### src/rtl/soc_mem_pkg.sv
// soc_mem_pkg
// Shared constants for the Block_RAM arbitration slice.
//   OWNER_A / OWNER_B : requester tags used for last_owner and read-return routing
//   BRAM_AW / BRAM_DW : default RAM word-address and data widths
//   BURST_CW          : width of the B burst-lock counter
package soc_mem_pkg;

    localparam logic OWNER_A = 1'b0;
    localparam logic OWNER_B = 1'b1;

    localparam int unsigned BRAM_AW  = 14;
    localparam int unsigned BRAM_DW  = 32;
    localparam int unsigned BURST_CW = 8;

    // The requester that is not 'owner'; used for the round-robin tie break.
    function automatic logic other_owner(input logic owner);
        return ~owner;
    endfunction

endpackage

### src/rtl/bram_arb_grant.sv
// bram_arb_grant
// Picks at most one requester per cycle: round-robin on ties, except that B may hold
// the RAM for up to MAX_BURST consecutive grants while b_lock is set and A is waiting.
// Ports:
//   clk, rst       : clock, synchronous active-high reset
//   a_req, b_req   : access requests
//   b_lock         : B asks for back-to-back grants
//   a_gnt, b_gnt   : combinational grants (both 0 while rst=1)
module bram_arb_grant
    import soc_mem_pkg::*;
#(
    parameter int unsigned MAX_BURST = 16
) (
    input  logic clk,
    input  logic rst,
    input  logic a_req,
    input  logic b_req,
    input  logic b_lock,
    output logic a_gnt,
    output logic b_gnt
);

    localparam logic [BURST_CW-1:0] BurstMax = BURST_CW'(MAX_BURST);

    logic                last_owner;
    logic [BURST_CW-1:0] burst_cnt;
    logic                pick_b;

    always_comb begin
        pick_b = b_req;
        if (a_req && b_req) begin
            if (last_owner == OWNER_B && b_lock && burst_cnt < BurstMax) begin
                pick_b = 1'b1;
            end else begin
                pick_b = (other_owner(last_owner) == OWNER_B);
            end
        end
        a_gnt = 1'b0;
        b_gnt = 1'b0;
        if (!rst) begin
            a_gnt = a_req && !pick_b;
            b_gnt = b_req && pick_b;
        end
    end

    always_ff @(posedge clk) begin
        if (rst) begin
            last_owner <= OWNER_B;  // so A wins the first tie
            burst_cnt  <= '0;
        end else begin
            if (a_gnt || b_gnt) begin
                last_owner <= b_gnt ? OWNER_B : OWNER_A;
            end
            // Count only locked B grants that actually make A wait; a locked grant
            // with A idle keeps the count, anything else restarts the burst.
            if (b_gnt && b_lock) begin
                if (a_req && burst_cnt < BurstMax) begin
                    burst_cnt <= burst_cnt + 1'b1;
                end
            end else begin
                burst_cnt <= '0;
            end
        end
    end

endmodule

### src/rtl/bram_port_arbiter.sv
// bram_port_arbiter
// Shares one Block_RAM (write port a, read port b, 1-cycle read latency) between the
// CPU-side requester A and the LCD fetch/DMA requester B. One access issues per cycle;
// read data returns to its owner exactly one cycle after the grant.
// Ports:
//   clk, rst                         : clock, synchronous active-high reset
//   a_req/a_we/a_addr/a_wdata        : A request, byte enables (0 = read), address, data
//   a_gnt/a_rvalid/a_rdata           : A grant (comb), read valid, read data
//   b_*                              : same for B, plus b_lock for burst grants
//   ram_waddr/ram_wdata/ram_we       : to Block_RAM addra/dina/wea
//   ram_raddr/ram_rdata              : to Block_RAM addrb, from doutb
module bram_port_arbiter
    import soc_mem_pkg::*;
#(
    parameter int unsigned AW        = BRAM_AW,
    parameter int unsigned DW        = BRAM_DW,
    parameter int unsigned MAX_BURST = 16
) (
    input  logic            clk,
    input  logic            rst,
    input  logic            a_req,
    input  logic [DW/8-1:0] a_we,
    input  logic [AW-1:0]   a_addr,
    input  logic [DW-1:0]   a_wdata,
    output logic            a_gnt,
    output logic            a_rvalid,
    output logic [DW-1:0]   a_rdata,
    input  logic            b_req,
    input  logic [DW/8-1:0] b_we,
    input  logic [AW-1:0]   b_addr,
    input  logic [DW-1:0]   b_wdata,
    input  logic            b_lock,
    output logic            b_gnt,
    output logic            b_rvalid,
    output logic [DW-1:0]   b_rdata,
    output logic [AW-1:0]   ram_waddr,
    output logic [DW-1:0]   ram_wdata,
    output logic [DW/8-1:0] ram_we,
    output logic [AW-1:0]   ram_raddr,
    input  logic [DW-1:0]   ram_rdata
);

    logic          gnt_any;
    logic [AW-1:0] addr_q;
    logic [DW-1:0] wdata_q;
    logic          rd_pending;
    logic          rd_owner;

    bram_arb_grant #(
        .MAX_BURST (MAX_BURST)
    ) u_grant (
        .clk    (clk),
        .rst    (rst),
        .a_req  (a_req),
        .b_req  (b_req),
        .b_lock (b_lock),
        .a_gnt  (a_gnt),
        .b_gnt  (b_gnt)
    );

    assign gnt_any = a_gnt | b_gnt;

    // Idle cycles keep the last issued address/data on the RAM pins.
    always_comb begin
        ram_waddr = addr_q;
        ram_wdata = wdata_q;
        ram_we    = '0;
        if (a_gnt) begin
            ram_waddr = a_addr;
            ram_wdata = a_wdata;
            ram_we    = a_we;
        end else if (b_gnt) begin
            ram_waddr = b_addr;
            ram_wdata = b_wdata;
            ram_we    = b_we;
        end
    end

    assign ram_raddr = ram_waddr;

    always_ff @(posedge clk) begin
        if (rst) begin
            addr_q     <= '0;
            wdata_q    <= '0;
            rd_pending <= 1'b0;
            rd_owner   <= OWNER_A;
        end else begin
            if (gnt_any) begin
                addr_q  <= ram_waddr;
                wdata_q <= ram_wdata;
            end
            rd_pending <= gnt_any && (ram_we == '0);
            rd_owner   <= b_gnt ? OWNER_B : OWNER_A;
        end
    end

    // A reset arriving while a read is in flight drops that return.
    assign a_rvalid = rd_pending && (rd_owner == OWNER_A) && !rst;
    assign b_rvalid = rd_pending && (rd_owner == OWNER_B) && !rst;
    assign a_rdata  = a_rvalid ? ram_rdata : '0;
    assign b_rdata  = b_rvalid ? ram_rdata : '0;

endmodule

### config.mk
export PLATFORM = asap7
export DESIGN_NAME = bram_port_arbiter
export DESIGN_NICKNAME = d
export VERILOG_FILES = /design/src/rtl/soc_mem_pkg.sv /design/src/rtl/bram_arb_grant.sv /design/src/rtl/bram_port_arbiter.sv
export SDC_FILE = /design/constraint.sdc
export NUM_CORES = 1
export LEC_CHECK = 0
export ABC_AREA = 1
export BUFFER_PORTS_ARGS = -buffer_cell BUFx2_ASAP7_75t_R
export CORE_MARGIN = 2
export CORE_UTILIZATION = 48
export CORNER = BC
export CTS_CLUSTER_SIZE = 12
export DETAILED_ROUTE_END_ITERATION = 10
export MAX_ROUTING_LAYER = M5
export PLACE_DENSITY = 0.88
export SYNTH_ARGS = -nofsm -noshare
export SYNTH_HDL_FRONTEND = slang
export SYNTH_SLANG_ARGS = --single-unit
### constraint.sdc
# times in ps, capacitances in fF
create_clock -name clk -period 610 [get_ports clk]
set_input_delay 122 -clock clk [delete_from_list [all_inputs] [get_ports clk]]
set_output_delay 122 -clock clk [all_outputs]
set_load 2 [all_outputs]
# Word level (Yosys, flattened, before mapping)
# Index checks and enable logic that the tools add are counted.
[totals] register_bits=57 out_inout_bits=132 word_cells=42 inputBits=137
[classes] magnitude_cmp=1 n_bitwise=4 reduce_logical=17 n_mux=13 addsub=1
[ops] cell="32-bit 2-to-1 mux" count=4
[ops] cell="14-bit 2-to-1 mux" count=2
[ops] cell="1-bit logical AND" count=12
[ops] cell="8-bit by 1-bit adder with 8-bit output (second input constant)" count=1
[ops] cell="8-bit by 5-bit < comparator with 1-bit output (second input constant)" count=1
[ops] cell="4-bit 2-to-1 mux" count=2
[ops] cell="1-bit 2-to-1 mux" count=5
[ops] cell="4-bit zero test" count=1
[ops] cell="1-bit inverter" count=3
[ops] cell="1-bit zero test" count=2
[ops] cell="2-bit OR reduction" count=1
[ops] cell="1-bit logical OR" count=1
[ops] cell="1-bit bitwise OR" count=1

# Logic depth before layout (Yosys ltp)
# Gate-level depths: netlist (run 1).
[logic_depth] depth_word=10 ltp_mapped=11

# Modules after synthesis
# A second synthesis (run 1) with hierarchy kept.
[unflattened] cells_unflattened=460 area_unflattened_um2=54.019
[by_module_without_submodules] mod="bram_port_arbiter" instances=1 area_each_um2=47.618 cells_per_inst=412
[by_module_without_submodules] mod="bram_arb_grant" instances=1 area_each_um2=6.401 cells_per_inst=48

# Least setup slack after synthesis (run 1)
# No wires, ideal clock.
[synth_path] path_type="input port to output port" start="input port rst" end="output port ram_waddr[0]" n_path_buf=4 arrival_ps=271.0 required_time_ps=488.0 cell_stages=9 path_slack_ps=217.0 path_cell_list="BUFx2 > NOR2x1 > OAI21x1 > INVx3 > BUFx12f > BUFx12f > AOI22x1 > NAND2x1 > BUFx2"
[synth_via] elab_chain_cells=3
[synth_lines] element="from (decl)" line_no="bram_port_arbiter.sv:20" text="input logic rst,"
[synth_lines] element="1-bit 2-to-1 mux" line_no="bram_arb_grant.sv:40" text="if (!rst) begin"
[synth_lines] element="14-bit 2-to-1 mux" line_no="bram_port_arbiter.sv:72" text="end else if (b_gnt) begin"
[synth_lines] element="14-bit 2-to-1 mux (*)" line_no="bram_port_arbiter.sv:68" text="if (a_gnt) begin"
[synth_lines] element="to (decl)" line_no="bram_port_arbiter.sv:36" text="output logic [AW-1:0] ram_waddr,"
# Mark *: on every way between the ends. The rest lies on a longest branch, timed or not.

# Worst setup path in the final report (run 1)
[layout_path] start="input port rst" end="output port ram_wdata[4]"
[layout_via] elab_chain_cells=3
[layout_lines] element="1-bit 2-to-1 mux" line_no="bram_arb_grant.sv:40"
[layout_lines] element="32-bit 2-to-1 mux" line_no="bram_port_arbiter.sv:72"
[layout_lines] element="32-bit 2-to-1 mux (*)" line_no="bram_port_arbiter.sv:68"
[layout_lines] element="to (decl)" line_no="bram_port_arbiter.sv:37" text="output logic [DW-1:0] ram_wdata,"
# Marked as above.

==> reports/results.ini, run 1 <==
[layout]
fin_cells=735
syn2layout_area_growth_pct=37.99
antennaDiodeCount=0
fill_cells=565
layout.nets=792
drive_gt1_share_pct=62.06
post-route-util_pct=67.86

[synthesis]
yosys_warnings=1
syn_area_per_cell_sq_um=0.1264
synth_fp_nets=551
ys_top_cells_by_area=DFFHQNx1 (32%), AOI22x1 (13%), AOI21x1 (12%)
synth-seq-cells=57
ys_types=20
synth.most_common_cell=AND2x2
syn_inst=414
synth_flop_cell=DFFHQNx1
async_flop_share_pct=0
yosysSeqAreaShare_pct=31.77
yosys-top-cells-count=AND2x2 (65), DFFHQNx1 (57), AOI21x1 (53)
synth_top_area_share_pct=31.77
synth_area_sq_um=52.31
netlist.top_cell.by_area=DFFHQNx1

[clock_network]
cts_tree=built
cts_hold_buf=0
cts_setup_buffers=0
clock_latency_ps=43
cts_num_sinks=57
cts_made_buffers=9
root_buffer=BUFx2
cts.path.max_buffers=2
htree_levels=3
clk_pin_slew_ps=20
cts-resized-gates=0

[timing]
period_minus_slack_ps=489.5
finalSetupViolations=0
grt_setup_unrepaired=false
finalSetupTns_ps=0
maxSlewViolCount=0
final.period_utilization_pct=80.25
hold_viol_final=0
slew-limit-headroom_pct=39.88
max_freq_mhz=2043
worstMarginPinSlew_ps=192.4
fin_skew_ps=2.844
hold_ws_ps=40.82

[worst_setup_path]
end_kind=output port
slowest_delay_ps=41
r2r_start=u_grant.burst_cnt[5]
reg2regPathDepth=7
critical_path.most_common_cell=BUFx2
ff2ff_setup_slack_ps=357
crit_path_start_kind=input pin
crit_arrival_ps=368
path_cells=BUFx2 > NOR2x1 > OAI21x1 > INVx3 > AOI22x1 > NAND2x1 > BUFx2
cpMaxStageDelayCell=BUFx2
critical_path_class=input pin to output port
r2r-end=wdata_q[4]
path_max_fanout=47
required_ps=488

[power]
power_per_cell_area_nw_per_um2=5362
switching_share_pct=30.05
p_int_uw=270.7
leakagePower_uw=0.04707
pwr-share-seq_pct=39.5
p_sw_uw=116.3
power_frac_comb_pct=31.0
total_power_uw=387.1
worst_ir_drop_vdd_mv=1.573
power_frac_clock_pct=29.5

[die]
chipWidth_um=14.44
initial_core_util_pct=49.18
core_area_sq_um=106.4
placement_rows=38
dieArea_sq_um=208.5
die_y_um=14.44
ioPinCount=269

[hold_path]
holdCritStartpoint=u_grant.burst_cnt[7]
hold_depth=1
holdPathEnd=u_grant.burst_cnt[7]
hp-class=flop to flop

[placement]
place.gp.congestion=0.6120
hpwl_um=1400
placedCellCount=720
port_buffers=268

[run_status]
status=completed

[global_routing]
first_global_vias=4588
globalRouteOverflowTotal=0
grt_pass1_wl_um=2435
grt_use_total_pct=11.81
grt_max_degree=48

[route]
drc=0
dr_total_vias=4590
ant_nets=0
drt-initial-drc-count=91
drt_wl_total_um=1616
wl_per_cell_um=2.199
viasPerCell=6.245
drt_pre_antenna_iters=3

[job]
drv_cap=0

[power by group through the flow]
| stage | registers (uW) | logic [uW] | clock network, uW |
|---|---|---|---|
| 5_1_grt | 153 | 126 | 119 |
| 4_1_cts | 153 | 121 | 115 |
| 6_report | 153 | 120 | 114 |
| 3_3_place_gp | 158 | 119 | 0 |
| 3_5_place_dp | 159 | 121 | 0 |
| 2_1_floorplan | 158 | 75.8 | 0 |
[kinds of logic after synthesis]
group,share of synthesized area [%]
AND/OR/NAND/NOR,32.92
AO/OA/AOI/OAI,26.28
buffers and inverters,9.030
flip-flops,31.77
[registers in the layout, indices dropped and copies added (netlist names)]
signal and count:
wdata_q 32, rd_owner 1, rd_pending 1, u_grant.burst_cnt 8, addr_q 14, u_grant.last_owner 1
[cells in the final DEF (no fill, tap or decap), drive strengths merged]
| master | count |
|---|---|
| AND2 | 65 |
| AND3 | 6 |
| AO21 | 1 |
| AOI21 | 53 |
| AOI22 | 46 |
| BUF | 285 |
| DFFHQN | 57 |
| INV | 19 |
| NAND2 | 54 |
| NOR2 | 16 |
| NOR3 | 3 |
| OA21 | 3 |
| OAI21 | 4 |
| OR2 | 47 |
[per-layer routing]
metal | vias to the layer above | GRT usage (%) | wire (um)
M1 | 1829 | - | -
M2 | 2267 | 16.58 | 529
M3 | 367 | 15.31 | 619
M4 | 127 | 7.994 | 298
M5 | 0 | 5.542 | 169
M6 | 0 | - | 0
M7 | - | - | 0
[critical path, delay by kind of cell]
kind	cells	cell delay, ps
AND/OR/NAND/NOR	2	38
buffers and inverters	3	95
AO/OA/AOI/OAI	2	60
[worst max-delay path by stage]
stage / from / end / slack (ps)
3_3_place_gp: rst / ram_waddr[13] / 144
2_1_floorplan: rst / ram_waddr[0] / 217
3_5_place_dp: rst / ram_waddr[13] / 138
4_1_cts: rst / ram_raddr[4] / 138
6_report: rst / ram_wdata[4] / 120
5_1_grt: rst / ram_wdata[11] / 114
[stage by stage]
stage	instance area (sq um)	worst slack, ps
finish	72.19	120.5
global route	72.19	114.1
CTS	72.19	138.1
detailed placement	70.48	138.1
global placement	70.48	144.3
floorplan	52.31	217.0
[layout make-up]
cell class | count | area [sq um] | share of cell area (%)
inverters | 19 | 0.9040 | 1.252
flip-flops and latches | 57 | 16.62 | 23.03
repair buffers | 270 | 19.77 | 27.39
well taps | 76 | 2.216 | 3.070
clock buffers | 15 | 1.706 | 2.363
multi-input cells | 298 | 30.97 | 42.90
Note: power is estimated with default switching activity, not from simulation.
==> run 2, diff against run 1 <==
--- a/config.mk
+++ b/config.mk
@@ -5,15 +5,15 @@
 export SDC_FILE = /design/constraint.sdc
 export NUM_CORES = 1
 export LEC_CHECK = 0
-export ABC_AREA = 1
+export ABC_AREA = 0
 export BUFFER_PORTS_ARGS = -buffer_cell BUFx2_ASAP7_75t_R
 export CORE_MARGIN = 2
-export CORE_UTILIZATION = 48
+export CORE_UTILIZATION = 39
 export CORNER = BC
 export CTS_CLUSTER_SIZE = 12
 export DETAILED_ROUTE_END_ITERATION = 10
 export MAX_ROUTING_LAYER = M5
-export PLACE_DENSITY = 0.88
+export PLACE_DENSITY = 0.79
 export SYNTH_ARGS = -nofsm -noshare
 export SYNTH_HDL_FRONTEND = slang
 export SYNTH_SLANG_ARGS = --single-unit
==> constraint.sdc (replaced) <==
# times in ps, capacitances in fF
create_clock -name clk -period 405 [get_ports clk]
set_input_delay 81 -clock clk [delete_from_list [all_inputs] [get_ports clk]]
set_output_delay 81 -clock clk [all_outputs]
set_load 2 [all_outputs]
==> run 2 against run 1 <==
  * Worst setup slack lost 75 ps
  * Sequential cell count is the same
  * Design area shrank 7.3%
  * Die area grew 6.6%
  * Largest power group is now clock
  * Highest routed layer unchanged
==> reports/results.ini, run 2 <==
[clock_network]
root_buffer=BUFx4
clock_latency_ps=45  ; +2 ps
cts_tree=built
htree_levels=3  ; unchanged
clk_pin_slew_ps=16  ; -5 ps
cts_setup_buffers=0  ; unchanged
cts_num_sinks=57  ; unchanged
cts.path.max_buffers=2  ; unchanged
cts-resized-gates=0  ; unchanged
cts_hold_buf=0  ; unchanged
cts_made_buffers=9  ; unchanged

[power]
total_power_uw=590.1  ; +52%
worst_ir_drop_vdd_mv=3.413  ; +120%
power_per_cell_area_nw_per_um2=8821  ; +65%
leakagePower_uw=0.04408  ; -6.4%

[route]
viasPerCell=6.879  ; +10%
wl_per_cell_um=2.510  ; +14%
ant_nets=0  ; unchanged
wl_m3_um=708  ; +14%
drt_pre_antenna_iters=4  ; +1
drt_wl_total_um=1687  ; +4.4%
drc=0  ; unchanged
drt-initial-drc-count=130  ; +43%
dr_total_vias=4623  ; +0.72%
drt-m2-wl_um=534  ; +0.95%
m4_length_um=230  ; -23%

[global_routing]
grt_max_degree=52  ; +8.3%
grt_pass1_wl_um=2487  ; +2.1%
gr-usage-m4_pct=5.129  ; -2.9 points
globalRouteOverflowTotal=0  ; unchanged
grt_use_total_pct=11.37  ; -0.44 points
first_global_vias=4376  ; -4.6%
gr-max-usage-layer=M2
grt_use_m3_pct=15.81  ; +0.50 points
grtUsagem2_pct=16.04  ; -0.55 points

[synthesis]
yosysSeqAreaShare_pct=35.82  ; +4.0 points
synth_top_area_share_pct=35.82  ; +4.0 points
synth.most_common_cell=AND2x2
netlist.top_cell.by_area=DFFHQNx1
ys_top_cells_by_area=DFFHQNx1 (36%), AO222x2 (17%), AND2x2 (12%)
syn_area_per_cell_sq_um=0.1311  ; +3.7%
synth_area_sq_um=46.41  ; -11%
syn_inst=354  ; -14%
async_flop_share_pct=0  ; unchanged
ys_types=26  ; +30%
synth-seq-cells=57  ; unchanged
synth_fp_nets=491  ; -11%
synth_flop_cell=DFFHQNx1
yosys-top-cells-count=AND2x2 (66), DFFHQNx1 (57), INVx1 (51)
yosys_warnings=1  ; unchanged

[layout]
drive_gt1_share_pct=77.27  ; +15 points
mostFrequentLayoutCell=BUFx2
final_cell_mix=BUFx2 (270), AND2x2 (66), DFFHQNx1 (57)
top_regs=wdata_q: 32 flops, addr_q: 14 flops, u_grant.burst_cnt: 8 flops
fin_cells=672  ; -8.6%
regArea_sq_um=16.62  ; unchanged
antennaDiodeCount=0  ; unchanged
syn2layout_area_growth_pct=44.14
fill_cells=634  ; +12%
largest_reg_flops=32  ; unchanged
top_register=wdata_q
multi_input_area_sq_um=23.24  ; -25%
layout.nets=726  ; -8.3%

[worst_setup_path]
slowest_delay_ps=40  ; about the same
path_cells=BUFx2 > AND5x2 > OAI21x1 > AND3x2 > BUFx6f > AO222x2 > BUFx2
critical_path_class=input pin to output port
critical_path.most_common_cell=BUFx2
crit_path_start_kind=input pin
ff2ff_setup_slack_ps=168  ; -190 ps
crit_arrival_ps=279  ; -89 ps
required_ps=324  ; -164 ps
end_kind=output port
cpMaxStageDelayCell=AO222x2
path_max_fanout=29  ; -38%

[placement]
hpwl_um=1403  ; +0.24%
port_buffers=268  ; unchanged
place.gp.congestion=0.6064  ; -0.92%
placedCellCount=656  ; -8.9%
place_ws_ps=54.08  ; -84.07 ps

[timing]
finalSetupViolations=0  ; unchanged
fin_skew_ps=2.562  ; -0.2816 ps
worstMarginPinSlew_ps=128.2  ; -64.18 ps
final.setup.worst_slack_ps=45.46  ; -75.01 ps
maxSlewViolCount=0  ; unchanged
final.period_utilization_pct=88.78
finalSetupTns_ps=0  ; unchanged
period_minus_slack_ps=359.5
hold_viol_final=0  ; unchanged
slew-limit-headroom_pct=59.94  ; +20 points
grt_setup_unrepaired=false
max_freq_mhz=2781

[die]
core_area_sq_um=114.3  ; +7.4%
ioPinCount=269  ; unchanged
dieArea_sq_um=222.2  ; +6.6%
initial_core_util_pct=40.60  ; -8.6 points
placement_rows=39  ; +2.6%
die_y_um=14.91  ; +3.2%
chipWidth_um=14.91  ; +3.2%

[run_status]
status=completed

[hold_path]
hp-class=flop to flop

[job]
drv_cap=0  ; unchanged

==> run 2: kinds of logic (layout without fill, tap and decap cells) <==
family | count (synthesis) | in the layout | synth area share [%]
XOR/XNOR | 2 | 2 | 0.6912
AO/OA/AOI/OAI | 102 | 102 | 31.32
flip-flops | 57 | 57 | 35.82
buffers and inverters | 102 | 342 | 14.11
AND/OR/NAND/NOR | 91 | 91 | 18.06
==> run 2: layout make-up <==
cell class	instances	share of cell area, %
Multi-Input combinational cell	195	34.74
Sequential cell	57	24.85
Inverter	51	3.335
Clock buffer	14	3.248
Tap cell	78	3.400
Timing Repair Buffer	275	30.21
Clock inverter	2	0.2180
==> run 2: worst paths after layout <==
check	from	to	depth (start not counted)
worst max-delay path	b_lock	ram_waddr[9]	7
worst min-delay path	u_grant.burst_cnt[6]	u_grant.burst_cnt[6]	1
worst max register to register	u_grant.burst_cnt[7]	addr_q[8]	6
worst min register to register	u_grant.burst_cnt[6]	u_grant.burst_cnt[6]	1
==> run 2: report_power, final <==
part           internal [uW]  total [uW]  switching, uW
sequential               220         222           1.96
clock                    144         226           82.9
combinational           75.1         141           66.1
==> run 2: per-layer routing <==
metal	share of wire, %	vias to the layer above
M7	0	-
M6	0	0
M5	13	0
M4	14	172
M3	42	433
M2	32	2270
M1	-	1748
==> run 2: through the flow <==
step	hold slack, ps	utilization (%)	instance area [sq um]
2_1_floorplan	39.03	-	46.41
3_3_place_gp	40.15	56.50	64.57
3_5_place_dp	40.94	56.50	64.57
4_1_cts	41.48	58.53	66.89
5_1_grt	42.16	58.53	66.89
6_report	41.32	58.53	66.89
==> run 2: critical path, delay by kind of cell <==
kind | cells | cell delay [ps]
AND/OR/NAND/NOR | 2 | 65
buffers and inverters | 3 | 61
AO/OA/AOI/OAI | 2 | 54
==> run 3, diff against run 2 <==
--- a/config.mk
+++ b/config.mk
@@ -14,6 +14,7 @@
 export DETAILED_ROUTE_END_ITERATION = 10
 export MAX_ROUTING_LAYER = M5
 export PLACE_DENSITY = 0.79
+export SLEW_MARGIN = 10
 export SYNTH_ARGS = -nofsm -noshare
 export SYNTH_HDL_FRONTEND = slang
 export SYNTH_SLANG_ARGS = --single-unit
==> constraint.sdc (replaced) <==
# times in ps, capacitances in fF
create_clock -name clk -period 405 [get_ports clk]
set_input_delay 81 -clock clk [delete_from_list [all_inputs] [get_ports clk]]
set_output_delay 81 -clock clk [all_outputs]
set_load 0.5 [all_outputs]
==> run 3 against run 2 <==
  * Non-clock buffer count did not move
  * Worst setup slack gained 2.4 ps
  * Fmax rose by 0.68%
  * Design area up 0.41%
  * Critical path depth stayed put
  * Via count fell by 0.41%
  * Combinational power down 9.9%
  * Clock skew is 0.53 ps higher
  * Worst hold slack gained 0.57 ps
==> reports/results.ini, run 3 (same netlist as run 2, synthesis figures left out) <==
[layout]
layout.nets=726  ; unchanged
post-route-util_pct=58.77  ; +0.24 points
syn2layout_area_growth_pct=44.74
postLayoutCellArea_sq_um=67.17  ; +0.41%
drive_gt1_share_pct=77.27  ; unchanged
antennaDiodeCount=0  ; unchanged
mostFrequentLayoutCell=BUFx2
top_regs=wdata_q: 32 flops, addr_q: 14 flops, u_grant.burst_cnt: 8 flops
final_cell_mix=BUFx2 (268), AND2x2 (66), DFFHQNx1 (57)
largest_reg_flops=32  ; unchanged
fill_cells=609  ; -3.9%
top_register=wdata_q

[die]
chipWidth_um=14.91  ; unchanged
core_area_sq_um=114.3  ; unchanged
initial_core_util_pct=40.60  ; unchanged
die_y_um=14.91  ; unchanged
dieArea_sq_um=222.2  ; unchanged
ioPinCount=269  ; unchanged
placement_rows=39  ; unchanged

[clock_network]
cts_tree=built
cts_hold_buf=0  ; unchanged
clock_latency_ps=45  ; about the same
cts.path.max_buffers=2  ; unchanged
cts_setup_buffers=0  ; unchanged
cts_made_buffers=9  ; unchanged
htree_levels=3  ; unchanged
cts_num_sinks=57  ; unchanged
clk_pin_slew_ps=16  ; about the same
root_buffer=BUFx4
cts-resized-gates=0  ; unchanged

[worst_setup_path]
crit_path_start_kind=input pin
path_max_fanout=29  ; unchanged
crit_arrival_ps=276  ; -2 ps
crit_buf_inv=3  ; unchanged
end_kind=output port
critical_path.most_common_cell=BUFx2
slowest_delay_ps=41  ; about the same
cpMaxStageDelayCell=AO222x2
critical_path_class=input pin to output port
r2r_start=u_grant.burst_cnt[7]
required_ps=324  ; about the same
path_cells=BUFx2 > AND5x2 > OAI21x1 > AND3x2 > BUFx6f > AO222x2 > BUFx2
path_delay_family=simple AND/OR/NAND/NOR gates
cp-startpoint=b_lock

[hold_path]
holdCritStartpoint=u_grant.burst_cnt[5]
hp-class=flop to flop

[placement]
hpwl_um=1422  ; +1.3%
place_ws_ps=56.47  ; +2.389 ps
port_buffers=268  ; unchanged
dpl_cell_area_sq_um=64.57  ; unchanged
place.gp.congestion=0.6157  ; +1.5%

[timing]
max_freq_mhz=2800  ; +0.68%
finalSetupTns_ps=0  ; unchanged
slew-limit-headroom_pct=56.97  ; -3.0 points
grt_setup_unrepaired=false
final.period_utilization_pct=88.17  ; -0.60 points
period_minus_slack_ps=357.1  ; -2.437 ps
final.setup.worst_slack_ps=47.89  ; +2.437 ps
worstMarginPinSlew_ps=137.7  ; +9.495 ps
fin_skew_ps=3.093  ; +0.5311 ps
finalSetupViolations=0  ; unchanged
maxSlewViolCount=0  ; unchanged
hold_viol_final=0  ; unchanged

[route]
dr_total_vias=4604  ; -0.41%
viasPerCell=6.851  ; -0.41%
drt_wl_total_um=1715  ; +1.7%
drc=0  ; unchanged
ant_nets=0  ; unchanged
wl_per_cell_um=2.552  ; +1.7%
drt-initial-drc-count=221  ; +70%
drt_pre_antenna_iters=4  ; unchanged

[global_routing]
grt_pass1_wl_um=2538  ; +2.1%
grt_max_degree=52  ; unchanged
first_global_vias=4484  ; +2.5%
grt_use_total_pct=11.59  ; +0.22 points
globalRouteOverflowTotal=0  ; unchanged

[power]
leakagePower_uw=0.04439  ; +0.70%
power_per_cell_area_nw_per_um2=8939  ; +1.3%
worst_ir_drop_vdd_mv=3.696  ; +8.3%
power_frac_comb_pct=21.2  ; -2.7 points
p_sw_uw=144.3  ; -4.4%
switching_share_pct=24.03  ; -1.6 points
pwr-share-seq_pct=37.0  ; -0.7 points
p_int_uw=456.1  ; +3.9%
power_frac_clock_pct=41.8  ; +3.4 points
total_power_uw=600.4  ; +1.8%

[job]
drv_cap=0  ; unchanged

[run_status]
status=completed

run 3: changes by cell type in the layout (fill, tap and decap cells not counted):
cell and delta:
BUFx2 -2, BUFx4f +1, INVx6 +1, INVx3 -2
INVx5 +1, BUFx12 +1
run 3: cell type report:
| cell class | instances | area, sq um | share of cell area, % |
|---|---|---|---|
| timing repair buffer | 275 | 20.21 | 30.08 |
| sequential | 57 | 16.62 | 24.74 |
| tap | 78 | 2.274 | 3.386 |
| clock buffer | 14 | 2.377 | 3.538 |
| clock inverter | 2 | 0.2187 | 0.3256 |
| multi-input combinational | 195 | 23.24 | 34.60 |
| inverter | 51 | 2.231 | 3.321 |
run 3: power groups by stage:
stage	clock (uW)	combinational (uW)	sequential, uW
floorplan	0	72.3	230
global placement	0	127	230
detailed placement	0	128	230
CTS	253	128	222
global route	259	134	222
finish	251	127	222
run 3: path summary, 6_finish.rpt:
check | end | slack, ps | depth (start not counted)
worst max register to register | addr_q[10] | 165 | 6
worst min-delay path | u_grant.burst_cnt[5] | 42 | 1
worst max-delay path | ram_raddr[7] | 48 | 7
worst min register to register | u_grant.burst_cnt[5] | 42 | 1
run 3: metrics by stage:
step | hold WS [ps] | cells
2_1_floorplan | 39.03 | 354
3_3_place_gp | 40.40 | 656
3_5_place_dp | 41.52 | 656
4_1_cts | 41.98 | 672
5_1_grt | 42.69 | 672
6_report | 41.89 | 672
run 3: layer usage:
metal	share of wire (%)	up-vias	track usage, %	wire [um]
M3	41	416	15.55	699
M2	32	2262	16.38	555
M7	0	-	-	0
M1	-	1748	-	-
M4	13	178	5.076	223
M6	0	0	-	0
M5	14	0	7.464	236
